## config.mk

```make
export PLATFORM = asap7
export DESIGN_NAME = wb_to_axi_lite_master
export DESIGN_NICKNAME = d
export VERILOG_FILES = /design/src/rtl/axi_lite_pkg.sv /design/src/rtl/wb_to_axi_lite_master.sv
export SDC_FILE = /design/constraint.sdc
export NUM_CORES = 1
export LEC_CHECK = 0
export BUFFER_PORTS_ARGS = -buffer_cell BUFx2_ASAP7_75t_R
export CAP_MARGIN = 40
export CORE_UTILIZATION = 52
export CORNER = BC
export CTS_CLUSTER_SIZE = 28
export DETAILED_ROUTE_END_ITERATION = 8
export GPL_TIMING_DRIVEN = 0
export PLACE_DENSITY = 0.87
export SLEW_MARGIN = 15
export SYNTH_ARGS = -nofsm -noshare
export SYNTH_HDL_FRONTEND = slang
export SYNTH_SLANG_ARGS = --single-unit
```

## constraint.sdc

```tcl
# times in ps, capacitances in fF
create_clock -name aclk -period 280 [get_ports aclk]
set_clock_uncertainty 10 [all_clocks]
set_input_delay 28 -clock aclk [delete_from_list [all_inputs] [get_ports aclk]]
set_output_delay 28 -clock aclk [all_outputs]
set_load 0.5 [all_outputs]
```

## src/rtl/axi_lite_pkg.sv

```systemverilog
// Shared AXI4-Lite definitions: response codes, prot default and the bridge state encoding.
package axi_lite_pkg;

  localparam logic [1:0] AXI_RESP_OKAY   = 2'b00;
  localparam logic [1:0] AXI_RESP_EXOKAY = 2'b01;
  localparam logic [1:0] AXI_RESP_SLVERR = 2'b10;
  localparam logic [1:0] AXI_RESP_DECERR = 2'b11;

  localparam logic [2:0] AXI_PROT_DEFAULT = 3'b000;

  typedef enum logic [2:0] {
    ST_IDLE,
    ST_WR,
    ST_WB_RESP,
    ST_RD_ADDR,
    ST_RD_DATA
  } axi_state_e;

  function automatic logic resp_is_err(input logic [1:0] resp);
    return resp != AXI_RESP_OKAY;
  endfunction

endpackage

```

## src/rtl/wb_to_axi_lite_master.sv

```systemverilog
// Pipelined Wishbone slave port to AXI4-Lite master bridge, one transaction in flight.
module wb_to_axi_lite_master
  import axi_lite_pkg::*;
#(
  parameter int ADDR_WIDTH    = 32,
  parameter int DATA_WIDTH    = 64,
  parameter int BYTE_WIDTH    = DATA_WIDTH/8,
  parameter int LOG_BYTE_W    = $clog2(BYTE_WIDTH),
  parameter int WB_ADDR_WIDTH = ADDR_WIDTH-LOG_BYTE_W
) (
  input  logic                     aclk,
  input  logic                     areset,
  input  logic [WB_ADDR_WIDTH-1:0] wb_adr_i,
  input  logic [DATA_WIDTH-1:0]    wb_dat_i,
  input  logic [BYTE_WIDTH-1:0]    wb_sel_i,
  input  logic                     wb_we_i,
  input  logic                     wb_cyc_i,
  input  logic                     wb_stb_i,
  output logic [DATA_WIDTH-1:0]    wb_dat_o,
  output logic                     wb_ack_o,
  output logic                     wb_stall_o,
  output logic [ADDR_WIDTH-1:0]    m_axi_awaddr,
  output logic [2:0]               m_axi_awprot,
  output logic                     m_axi_awvalid,
  input  logic                     m_axi_awready,
  output logic [DATA_WIDTH-1:0]    m_axi_wdata,
  output logic [BYTE_WIDTH-1:0]    m_axi_wstrb,
  output logic                     m_axi_wvalid,
  input  logic                     m_axi_wready,
  input  logic [1:0]               m_axi_bresp,
  input  logic                     m_axi_bvalid,
  output logic                     m_axi_bready,
  output logic [ADDR_WIDTH-1:0]    m_axi_araddr,
  output logic [2:0]               m_axi_arprot,
  output logic                     m_axi_arvalid,
  input  logic                     m_axi_arready,
  input  logic [DATA_WIDTH-1:0]    m_axi_rdata,
  input  logic [1:0]               m_axi_rresp,
  input  logic                     m_axi_rvalid,
  output logic                     m_axi_rready,
  output logic                     resp_err_o
);

  axi_state_e              state;
  logic [ADDR_WIDTH-1:0]   addr_q;
  logic [DATA_WIDTH-1:0]   wdata_q;
  logic [BYTE_WIDTH-1:0]   wstrb_q;
  logic                    aw_done, w_done, cyc_lost;
  logic                    aw_fire, w_fire;

  assign aw_fire = m_axi_awvalid & m_axi_awready;
  assign w_fire  = m_axi_wvalid & m_axi_wready;

  // Latched request feeds both address channels; stable for the whole transaction.
  assign m_axi_awaddr = addr_q;
  assign m_axi_araddr = addr_q;
  assign m_axi_wdata  = wdata_q;
  assign m_axi_wstrb  = wstrb_q;
  assign m_axi_awprot = AXI_PROT_DEFAULT;
  assign m_axi_arprot = AXI_PROT_DEFAULT;

  // The ack cycle is already IDLE, but must not accept a new request.
  assign wb_stall_o = (state != ST_IDLE) | wb_ack_o;

  always_ff @(posedge aclk) begin
    if (areset) begin
      state         <= ST_IDLE;
      addr_q        <= '0;
      wdata_q       <= '0;
      wstrb_q       <= '0;
      aw_done       <= 1'b0;
      w_done        <= 1'b0;
      cyc_lost      <= 1'b0;
      m_axi_awvalid <= 1'b0;
      m_axi_wvalid  <= 1'b0;
      m_axi_bready  <= 1'b0;
      m_axi_arvalid <= 1'b0;
      m_axi_rready  <= 1'b0;
      wb_ack_o      <= 1'b0;
      wb_dat_o      <= '0;
      resp_err_o    <= 1'b0;
    end else begin
      wb_ack_o <= 1'b0;
      if (state != ST_IDLE && !wb_cyc_i) cyc_lost <= 1'b1;
      unique case (state)
        ST_IDLE: if (wb_cyc_i && wb_stb_i && !wb_ack_o) begin
          addr_q   <= {wb_adr_i, {LOG_BYTE_W{1'b0}}};
          wdata_q  <= wb_dat_i;
          wstrb_q  <= wb_sel_i;
          aw_done  <= 1'b0;
          w_done   <= 1'b0;
          cyc_lost <= 1'b0;
          if (wb_we_i) begin
            state         <= ST_WR;
            m_axi_awvalid <= 1'b1;
            m_axi_wvalid  <= 1'b1;
          end else begin
            state         <= ST_RD_ADDR;
            m_axi_arvalid <= 1'b1;
          end
        end
        ST_WR: begin
          if (aw_fire) begin
            m_axi_awvalid <= 1'b0;
            aw_done       <= 1'b1;
          end
          if (w_fire) begin
            m_axi_wvalid <= 1'b0;
            w_done       <= 1'b1;
          end
          if ((aw_done | aw_fire) && (w_done | w_fire)) begin
            state        <= ST_WB_RESP;
            m_axi_bready <= 1'b1;
          end
        end
        ST_WB_RESP: if (m_axi_bvalid && m_axi_bready) begin
          m_axi_bready <= 1'b0;
          wb_ack_o     <= wb_cyc_i & ~cyc_lost;
          resp_err_o   <= resp_err_o | resp_is_err(m_axi_bresp);
          state        <= ST_IDLE;
        end
        ST_RD_ADDR: if (m_axi_arready) begin
          m_axi_arvalid <= 1'b0;
          m_axi_rready  <= 1'b1;
          state         <= ST_RD_DATA;
        end
        ST_RD_DATA: if (m_axi_rvalid && m_axi_rready) begin
          wb_dat_o     <= m_axi_rdata;
          m_axi_rready <= 1'b0;
          wb_ack_o     <= wb_cyc_i & ~cyc_lost;
          resp_err_o   <= resp_err_o | resp_is_err(m_axi_rresp);
          state        <= ST_IDLE;
        end
        default: state <= ST_IDLE;
      endcase
    end
  end

endmodule
```

Yosys cells after proc, flatten, opt, wreduce, memory -nomap -nowiden:

Cells that the tools add are included.

* output and inout port bits: 214
* register bits: 178

* mux-type cells: 37
* reduce and logical (&&, ||, !) cells: 28
* bitwise logic cells: 9
* eq/ne operators: 13

Operator list (count)
* 2-to-1 mux 1 bit: 21
* inequality test 2 bit, second input constant: 9
* one-hot mux 1 bit (2 select lines): 9
* 2-to-1 mux 3 bit: 5
* one-hot mux 3 bit (5 select lines): 1
* AND reduction 3 bit: 5
* nonzero test 2 bit: 7
* AND reduction 4 bit: 3
* equality test 3 x 2 -> 1 bit, second input constant: 2
* logical AND 1 bit: 6
* OR 1 bit: 5
* AND reduction 5 bit: 1
* AND reduction 2 bit: 2
* AND 1 bit: 3
* equality test 3 x 1 -> 1 bit, second input constant: 1
* equality test 3 bit, second input constant: 1
* logical NOT 3 bit: 1
* nonzero test 3 bit: 1
* logical NOT 1 bit: 2
* 2-to-1 mux 2 bit: 1
* NOT 1 bit: 1

Logic depth before layout (Yosys ltp):

Gate-level depths: netlist of run 1.

* depth in word-level cells: 5
* gate-level depth with buffers: 7

Worst setup path after synthesis of run 1:

OpenSTA, ideal clock, no wires.

* kind: register to register
* start point: register state[0]
* end point: register wb_dat_o[0]
* library setup time: 15.2 ps
* arrival: 161.2 ps
* stages on the path, launching flop included: 8
* path slack: 93.6 ps
* cell sequence: DFFHQNx1 -> BUFx6f -> NAND2x2 -> OR4x2 -> BUFx12f -> BUFx12f -> NAND2x1 -> OA211x2

* longest elaborated chain between the ends: 2

RTL lines
* start: declaration: line wb_to_axi_lite_master.sv:44 `axi_state_e state;`
* start signal: assignment: line wb_to_axi_lite_master.sv:67 `state <= ST_IDLE;`
* start signal: assignment: line wb_to_axi_lite_master.sv:94 `state <= ST_WR;`
* start signal: assignment: line wb_to_axi_lite_master.sv:98 `state <= ST_RD_ADDR;`
* equality test 3 bit: line wb_to_axi_lite_master.sv:85 `unique case (state)`
* AND reduction 2 bit (no line)
* end signal: assignment: line wb_to_axi_lite_master.sv:128 `wb_dat_o <= m_axi_rdata;`
* end: declaration: line wb_to_axi_lite_master.sv:19 `output logic [DATA_WIDTH-1:0] wb_dat_o,`

Every way passes these cells.
A chain may end at the register's enable or synchronous reset.

Worst setup path in the final report of run 1:

* start point: register state[0]
* end point: output port wb_stall_o

* longest elaborated chain between the ends: 2

RTL lines
* nonzero test 3 bit: line wb_to_axi_lite_master.sv:63 `assign wb_stall_o = (state != ST_IDLE) | wb_ack_o;`
* OR 1 bit: line wb_to_axi_lite_master.sv:63
* end: declaration: line wb_to_axi_lite_master.sv:21 `output logic wb_stall_o,`

Every way passes these cells.

==> impl_metrics.toml, run 1 <==
[sta]
slew_headroom_pct = 81.04
hold_violations = 0
rsz0062_at_grt = "false"
tightest_slew_ps = 60.68
fmax_ghz = 3.976
layout_worst_path_cycle_share_pct = 89.82
setup_viol_count_final = 0
fin_ws_ps = 28.50
drv_slew = 0
setup_tns_ps = 0
whs_ps = 2.243
fin_crit_ps = 251.5

[setup_path]
cp-startpoint = "state[0]$_SDFFE_PP0P_"
cp-end-kind = "output port"
timing.rr.end = "m_axi_wdata[49]$_SDFFE_PP0P_"
worstPathRequired_ps = 242
rrSetupSlack_ps = 54
start_kind = "flop"
crit_end = "wb_stall_o"
r2r_cells = 7
r2r-start = "state[0]$_SDFFE_PP0P_"
worstPathMaxFanout = 10
cp.arrival_ps = 214
critPathKind = "reg -> out"

[finish]
diodes = 0
syn2layout_area_growth_pct = 69.46
drive_gt1_share_pct = 68.32
final_nets = 1956
stdcell_count = 1896

[synthesis]
synth_top_cell_by_area = "DFFHQNx1"
yosys.cell_count.top_type = "INVx1"
yosys_warnings = 1
ys_seq_area_share_pct = 47.77
synthDistinctLibCells = 27
synth_top_area_share_pct = 47.77
synthArstFlopShare_pct = 0
synthTopCellsByCount = "INVx1 (183), DFFHQNx1 (178), OA211x2 (169), AO21x1 (103), BUFx2 (87)"
synth_seq_cells = 178
synth_area_um2 = 108.7
synthFlopType = "DFFHQNx1"
synthTopCellsByArea = "DFFHQNx1 (48%), OA211x2 (18%), AO21x1 (8.3%), INVx1 (7.4%), BUFx2 (5.8%)"
syn_area_per_cell_um2 = 0.1277
syn_inst = 851

[global_route]
grt_pass1_vias = 10900
grt_pass1_wl_um = 5730
grtUsageTotal_pct = 17.04
grt_max_degree = 19
grt_overflow = 0

[power]
p_leak_nw = 121.4
power_density_nw_per_um2 = 17080
peakVddDrop_uv = 7847
total_power_w = 0.003145

[placed_design]
gp_congestion = 0.6296
port_buffers = 379
pre_cts_ws_ps = 80.96
dp_hpwl_um = 2399
place_inst = 1347

[clock_tree]
numCtsBuffers = 17
cts_tree = "done"
h-tree-depth = 4
clk_path_buf_depth = 2
clkLatencyLatePin_ps = 65
clockRootBuffer = "BUFx4"
cts.clk_slew.worst_paths_ps = 19
cts.sinks = 178

[floorplanning]
ios = 393
die_h_um = 16.45
core-area_um2 = 206.3
die_x_um = 16.45
die_area_um2 = 270.7
initial_core_util_pct = 52.66
core.rowCount = 53

[flow_run]
max-cap-violations = 0

[route]
drt_wl_total_um = 4908
drt_first_iter_violations = 265
viasPerCell = 7.054
firstDrtPassIters = 6
wire_per_inst_um = 2.589
vias = 13380
route.detailed.drc = 0
drtAntennaViolNets = 0

[outcome]
status = "completed"

[worst_hold_path]
hp-class = "in -> reg"
cells in the final DEF (no fill, tap or decap):
cell type | synthesis | layout
BUFx10 | 0 | 16
CKINVDCx8 | 0 | 1
BUFx6f | 2 | 2
AND2x2 | 2 | 2
NAND2x2 | 2 | 2
OA211x2 | 169 | 169
DFFHQNx1 | 178 | 178
OR3x1 | 2 | 2
OR4x2 | 1 | 1
CKINVDCx6p67 | 0 | 1
TIELOx1 | 1 | 12
CKINVDCx5p33 | 0 | 2
BUFx12 | 0 | 2
BUFx24 | 0 | 1
BUFx4f | 1 | 1
BUFx2 | 87 | 983
AO31x2 | 1 | 1
AND3x1 | 7 | 7
OA21x2 | 7 | 7
INVx5 | 0 | 2
XOR2x2 | 1 | 1
BUFx12f | 6 | 6
OR2x2 | 1 | 1
AO21x1 | 103 | 103
NAND2x1 | 66 | 66
AOI211x1 | 3 | 3
AND3x2 | 1 | 1
BUFx3 | 14 | 14
INVx6 | 0 | 3
OR5x1 | 1 | 1
OAI21x1 | 2 | 2
AND4x1 | 3 | 3
INVx8 | 0 | 3
AOI21x1 | 6 | 6
BUFx4 | 0 | 1
OR4x1 | 1 | 1
INVx1 | 183 | 183
worst min path at each step:
stage | start | end | slack, ps | cells past startpoint
finish | wb_adr_i[16] | m_axi_araddr[19]$_SDFFE_PP0P_ | 2 | 4
global route | wb_adr_i[16] | m_axi_araddr[19]$_SDFFE_PP0P_ | 1 | 4
CTS | wb_dat_i[30] | m_axi_wdata[30]$_SDFFE_PP0P_ | -27 | 2
detailed placement | m_axi_bready$_SDFFE_PP0P_ | m_axi_bready$_SDFFE_PP0P_ | 33 | 1
global placement | m_axi_bready$_SDFFE_PP0P_ | m_axi_bready$_SDFFE_PP0P_ | 33 | 1
floorplan | wb_cyc_i | cyc_lost$_SDFF_PP0_ | 25 | 2
kinds of logic (layout without fill, tap and decap cells):
group / after synthesis / after routing / share of synthesized area [%]
buffers and inverters: 293 / 1221 / 16.16
AND/OR/NAND/NOR: 87 / 87 / 7.233
flip-flops: 178 / 178 / 47.77
other: 1 / 12 / 0.04026
XOR/XNOR: 1 / 1 / 0.1476
AO/OA/AOI/OAI: 291 / 291 / 28.65
metal layers:
metal  global-route usage (%)  vias up  routed length [um]
M6                          0        4                   2
M4                      8.196      452                 755
M7                          0        -                   8
M1                          -     4597                   -
M3                      35.45     1691                2454
M5                      8.865        6                 461
M2                      31.17     6625                1226
state kept, by name, summed over array words and instances (netlist names):
signal	cells
m_axi_bready	1
m_axi_awvalid	1
wb_ack_o	1
wb_dat_o	64
m_axi_rready	1
m_axi_araddr	29
m_axi_wvalid	1
resp_err_o	1
w_done	1
state	3
cyc_lost	1
m_axi_wdata	64
aw_done	1
m_axi_wstrb	8
m_axi_arvalid	1
final cells by class:
cell class | count | area (um^2)
plain buffers | 110 | 9.550
clock buffers | 20 | 4.272
clock inverters | 12 | 2.304
fillers | 590 | 22.21
inverters | 183 | 8.004
multi-input cells | 379 | 39.15
flip-flops and latches | 178 | 51.90
well taps | 106 | 3.091
tie cells | 12 | 0.5249
repair buffers | 896 | 65.32
through the flow:
stage,utilization (%),area (um^2)
CTS,80.79,166.7
global route,89.24,184.1
floorplan,-,109.1
global placement,67.78,139.9
detailed placement,67.78,139.9
finish,89.24,184.1
worst max-delay path, cell delays in order (launching register included):
cell and delay, ps:
DFFHQNx1 41, BUFx6f 18, AND3x2 32, BUFx2 30, NAND2x1 9, BUFx2 15
power by group:
group | leakage (nW) | internal (W) | total [W] | switching [W]
combinational | 86.9 | 0.000578 | 0.00106 | 0.000478
sequential | 29.1 | 0.00112 | 0.00115 | 0.0000377
clock | 5.41 | 0.000475 | 0.000934 | 0.000459
total | 121 | 0.00217 | 0.00314 | 0.000975
repair_timing:
item / CTS / global route
endpoints found under the hold margin: 177 / 84
hold buffers: 278 / 239
resized for setup: 0 / 0
setup buffers: 0 / 0
Note: power is estimated with default switching activity, not from simulation.
==> inputs of run 2 (changes only) <==
--- a/config.mk
+++ b/config.mk
@@ -7,12 +7,14 @@
 export LEC_CHECK = 0
 export BUFFER_PORTS_ARGS = -buffer_cell BUFx2_ASAP7_75t_R
 export CAP_MARGIN = 40
-export CORE_UTILIZATION = 52
+export CELL_PAD_IN_SITES_DETAIL_PLACEMENT = 1
+export CELL_PAD_IN_SITES_GLOBAL_PLACEMENT = 1
+export CORE_UTILIZATION = 39
 export CORNER = BC
 export CTS_CLUSTER_SIZE = 28
 export DETAILED_ROUTE_END_ITERATION = 8
 export GPL_TIMING_DRIVEN = 0
-export PLACE_DENSITY = 0.87
+export PLACE_DENSITY_LB_ADDON = 0.1
 export SLEW_MARGIN = 15
 export SYNTH_ARGS = -nofsm -noshare
 export SYNTH_HDL_FRONTEND = slang
==> run 2 against run 1 <==
  * Global-route usage decreased by 4.3 points
  * Die area increased by 29%
  * Combinational power about the same
  * Clock power decreased by 4.2%
  * Power decreased by 1.9%
  * Maximum frequency increased by 1.1%
  * Sequential share of layout area about the same
  * Cell area increased by 0.13%
  * Setup slack improved by 2.7 ps
  * Register-to-register slack improved by 8 ps
  * First-iteration DRC count decreased by 28%
  * Flip-flop and latch count unchanged
  * Critical path type unchanged
  * Largest cell class unchanged
  * Highest routed layer unchanged
==> impl_metrics.toml, run 2 (synthesized netlist as in run 1, its figures left out) <==
[finish]
final_nets = 1957
diodes = 0
final_cell_mix = "BUFx2 (986), INVx1 (183), DFFHQNx1 (178), OA211x2 (169), AO21x1 (103)"
post-route-util_pct = 67.30
stdcell_count = 1912
syn2layout_area_growth_pct = 69.67
drive_gt1_share_pct = 68.32
final_common_cell = "BUFx2"

[sta]
hold_violations = 0
rsz0062_at_grt = "false"
fin_ws_ps = 31.17
drv_slew = 0
setup_tns_ps = 0
fin_crit_ps = 248.8
slew_headroom_pct = 84.20
setup_viol_count_final = 0
fmax_ghz = 4.019
layout_worst_path_cycle_share_pct = 88.87
tightest_slew_ps = 50.56

[global_route]
grt_pass1_vias = 10800
grt_max_degree = 17
grtUsageTotal_pct = 12.69
grt_pass1_wl_um = 5620
grt_overflow = 0

[placed_design]
pre_cts_ws_ps = 79.76
dp_hpwl_um = 2469
place_inst = 1363
gp_congestion = 0.5929
port_buffers = 379

[setup_path]
crit_chain = "BUFx6f -> AND3x2 -> BUFx2 -> NAND2x1 -> BUFx2"
cp.arrival_ps = 211
worstPathRequired_ps = 242
crit_path_frequent_cell = "BUFx2"
critPathKind = "reg -> out"
start_kind = "flop"
worstPathMaxFanout = 10
crit_buf_inv = 3
worst_path_max_delay_cell = "DFFHQNx1"
cp-end-kind = "output port"
critPathTopFamily = "buffers and inverters"
cpPeakStageDelay_ps = 40

[clock_tree]
cts.clk_slew.worst_paths_ps = 16
h-tree-depth = 4
clkLatencyLatePin_ps = 64
numCtsBuffers = 17
cts.sinks = 178
cts_tree = "done"
ctsResizeCount = 0
clk_path_buf_depth = 2
clockRootBuffer = "BUFx4"

[floorplanning]
core-area_um2 = 273.9
initial_core_util_pct = 39.66
die_area_um2 = 349.4
core.rowCount = 61
die_x_um = 18.69
die_h_um = 18.69
ios = 393

[power]
total_power_w = 0.003084
intPower_w = 0.002167
power.share.switching_pct = 29.73
clock_power_share_pct = 29.0
combPwrFrac_pct = 33.6
power_density_nw_per_um2 = 16730
peakVddDrop_uv = 7795
p_sw_w = 0.0009170
p_leak_nw = 121.1
seq_power_share_pct = 37.4

[flow_run]
max-cap-violations = 0

[worst_hold_path]
hp-class = "in -> reg"

[route]
route.detailed.drc = 0
vias = 12380
viasPerCell = 6.474
wire_per_inst_um = 2.497
firstDrtPassIters = 6
drt_wl_total_um = 4774
drtAntennaViolNets = 0
drt_first_iter_violations = 190

[outcome]
status = "completed"
-- run 2: routing by layer --
layer  part of all wire (%)  wire length, um  track usage [%]  up-vias
M5                      5.6              267            6.022        2
M1                        -                -                -     4598
M2                       32             1540            25.96     6563
M7                    0.021                1                0        -
M4                       11              532            6.082      274
M6                        0                0                0        2
M3                       51             2431            24.57      939
-- run 2: power by group through the flow --
stage	sequential (W)	clock [W]	combinational, W
floorplan	0.00118	0	0.000538
global placement	0.00118	0	0.000788
detailed placement	0.00118	0	0.000791
CTS	0.00115	0.000884	0.000906
global route	0.00115	0.000920	0.00107
finish	0.00115	0.000895	0.00104
-- run 2: stage by stage --
stage | hold slack (ps) | instance area, um^2
after global placement | 32.65 | 140.3
after CTS | -27.14 | 167.1
final | 4.959 | 184.4
after floorplan | 24.85 | 109.1
after detailed placement | 34.83 | 140.3
after global routing | 0.8184 | 184.4
-- run 2: final cells by class --
| cell class | instances | area, um^2 |
|---|---|---|
| fill | 2423 | 89.58 |
| buffer | 110 | 9.550 |
| tie | 12 | 0.5249 |
| inverter | 183 | 8.004 |
| timing repair buffer | 897 | 65.39 |
| sequential | 178 | 51.90 |
| multi-input combinational | 379 | 39.15 |
| tap | 122 | 3.558 |
| clock inverter | 10 | 1.881 |
| clock buffer | 21 | 4.389 |
-- run 2: final timing paths --
path,start,to,slack (ps),depth (start not counted)
worst max-delay path,state[0]$_SDFFE_PP0P_,wb_stall_o,31,5
worst min-delay path,m_axi_bresp[1],resp_err_o$_SDFFE_PP0P_,5,4
worst max register to register,wb_ack_o$_SDFF_PP0_,m_axi_wdata[28]$_SDFFE_PP0P_,63,6
worst min register to register,resp_err_o$_SDFFE_PP0P_,resp_err_o$_SDFFE_PP0P_,37,2
-- run 2: repair_timing --
item / 4_1_cts / 5_1_grt
hold endpoints to repair: 177 / 83
setup buffers: 0 / 0
setup endpoints to repair: 0 / 0
hold buffers: 281 / 237
-- run 2: worst register-to-register path: cells and delay by family (launching register included) --
kind | cells | stage delay [ps]
buffers and inverters | 3 | 79
flip-flops | 1 | 47
AND/OR/NAND/NOR | 1 | 34
AO/OA/AOI/OAI | 2 | 39
==> inputs of run 3 (changes only) <==
==> constraint.sdc (replaced) <==
# times in ps, capacitances in fF
create_clock -name aclk -period 317 [get_ports aclk]
set_clock_uncertainty 10 [all_clocks]
set_input_delay 31.7 -clock aclk [delete_from_list [all_inputs] [get_ports aclk]]
set_output_delay 31.7 -clock aclk [all_outputs]
set_load 0.5 [all_outputs]
==> run 3 against run 2 <==
  * Sequential power decreased by 11%
  * Flip-flop and latch count unchanged
  * Power decreased by 13%
  * Non-clock buffer count decreased by 56
  * Worst hold slack got worse by 2.3 ps
  * Die area unchanged
  * Global-route usage decreased by 0.12 points
  * Utilization decreased by 1.5 points
==> impl_metrics.toml, run 3 (synthesized netlist as in run 1, its figures left out) <==
[route]
vias = 11990
route.detailed.drc = 0
viasPerCell = 6.460
wire_per_inst_um = 2.460
firstDrtPassIters = 4
drt_wl_total_um = 4565
drtAntennaViolNets = 0
drt_first_iter_violations = 281

[sta]
setup_viol_count_final = 0
slew_headroom_pct = 85.11
whs_ps = 2.629
fin_crit_ps = 248.8
setup_tns_ps = 0
tightest_slew_ps = 47.64
fmax_ghz = 4.020
rsz0062_at_grt = "false"
hold_violations = 0
drv_slew = 0
layout_worst_path_cycle_share_pct = 78.48

[setup_path]
worstPathMaxFanout = 10
worstPathRequired_ps = 275
cpPeakStageDelay_ps = 39
worst_path_max_delay_cell = "DFFHQNx1"
crit_path_frequent_cell = "BUFx2"
crit_buf_inv = 3
critPathKind = "reg -> out"
critPathTopFamily = "buffers and inverters"
cp.arrival_ps = 207
cp-end-kind = "output port"
start_kind = "flop"
crit_chain = "BUFx6f -> AND3x2 -> BUFx2 -> NAND2x1 -> BUFx2"

[finish]
final_common_cell = "BUFx2"
final_nets = 1901
fillCellCount = 2397
seq_area_um2 = 51.90
stdcell_count = 1856
multi_input_area_um2 = 39.15
syn2layout_area_growth_pct = 65.92
post-route-util_pct = 65.81
final_cell_mix = "BUFx2 (930), INVx1 (183), DFFHQNx1 (178), OA211x2 (169), AO21x1 (103)"
diodes = 0
drive_gt1_share_pct = 67.30

[placed_design]
place_inst = 1363
gp_congestion = 0.5929
port_buffers = 379
dp_hpwl_um = 2469

[global_route]
grt_pass1_vias = 10720
grtUsageTotal_pct = 12.57
grt_max_degree = 17
grt_pass1_wl_um = 5574
grt_overflow = 0

[clock_tree]
cts.clk_slew.worst_paths_ps = 14
post-cts-setup-buffers = 0
h-tree-depth = 4
clkLatencyLatePin_ps = 65
cts_tree = "done"
numCtsBuffers = 17
clk_path_buf_depth = 2
clockRootBuffer = "BUFx4"
cts.sinks = 178

[floorplanning]
core-area_um2 = 273.9
initial_core_util_pct = 39.66
die_area_um2 = 349.4
ios = 393
die_x_um = 18.69
core.rowCount = 61
die_h_um = 18.69

[outcome]
status = "completed"

[flow_run]
max-cap-violations = 0

[worst_hold_path]
hp-class = "in -> reg"

[power]
peakVddDrop_uv = 6606
p_leak_nw = 117.1
power_density_nw_per_um2 = 14860
run 3: path summary, 6_finish.rpt:
check / from / to / slack [ps] / depth (start not counted)
min reg2reg: m_axi_bready$_SDFFE_PP0P_ / m_axi_bready$_SDFFE_PP0P_ / 35 / 1
min: m_axi_rvalid / wb_ack_o$_SDFF_PP0_ / 3 / 4
max: state[0]$_SDFFE_PP0P_ / wb_stall_o / 68 / 5
max reg2reg: state[0]$_SDFFE_PP0P_ / m_axi_wdata[14]$_SDFFE_PP0P_ / 101 / 7
run 3: through the flow:
stage / total power [W] / setup WS, ps / area [um^2]
after floorplan: 0.001514 / 130.6 / 109.1
after global placement: 0.001737 / 117.2 / 140.3
after detailed placement: 0.001741 / 115.7 / 140.3
after CTS: 0.002588 / 69.69 / 167.0
after global routing: 0.002737 / 61.29 / 180.3
final: 0.002678 / 68.23 / 180.3
run 3: metal layers:
metal	up-vias	GRT usage, %	wire length (um)
M3	898	24.20	2312
M1	4486	-	-
M4	260	5.674	520
M7	-	0	2
M2	6341	26.40	1476
M6	2	0	1
M5	2	5.715	252
run 3: repair_timing:
| item | in CTS | in global routing |
|---|---|---|
| hold buffers | 280 | 182 |
| hold endpoints to repair | 177 | 103 |
| resized for setup | 0 | 0 |
run 3: report_power, final:
group          total (W)  leakage, nW  internal [W]  switching, W
Combinational   0.000878         82.9      0.000487      0.000390
Sequential       0.00102         29.1      0.000988     0.0000307
Clock           0.000782         5.05      0.000415      0.000367
run 3: final cells by class:
cell class | count | share of cell area (%)
clock inverters | 10 | 1.043
clock buffers | 21 | 2.434
repair buffers | 841 | 34.01
plain buffers | 110 | 5.298
flip-flops and latches | 178 | 28.79
multi-input cells | 379 | 21.72
tie cells | 12 | 0.2912
inverters | 183 | 4.440
well taps | 122 | 1.973
run 3: worst min-delay path: cells and delay by family:
family / cells / cell delay, ps
compound gates: 2 / 29
buf+inv: 1 / 12
simple gates: 1 / 15
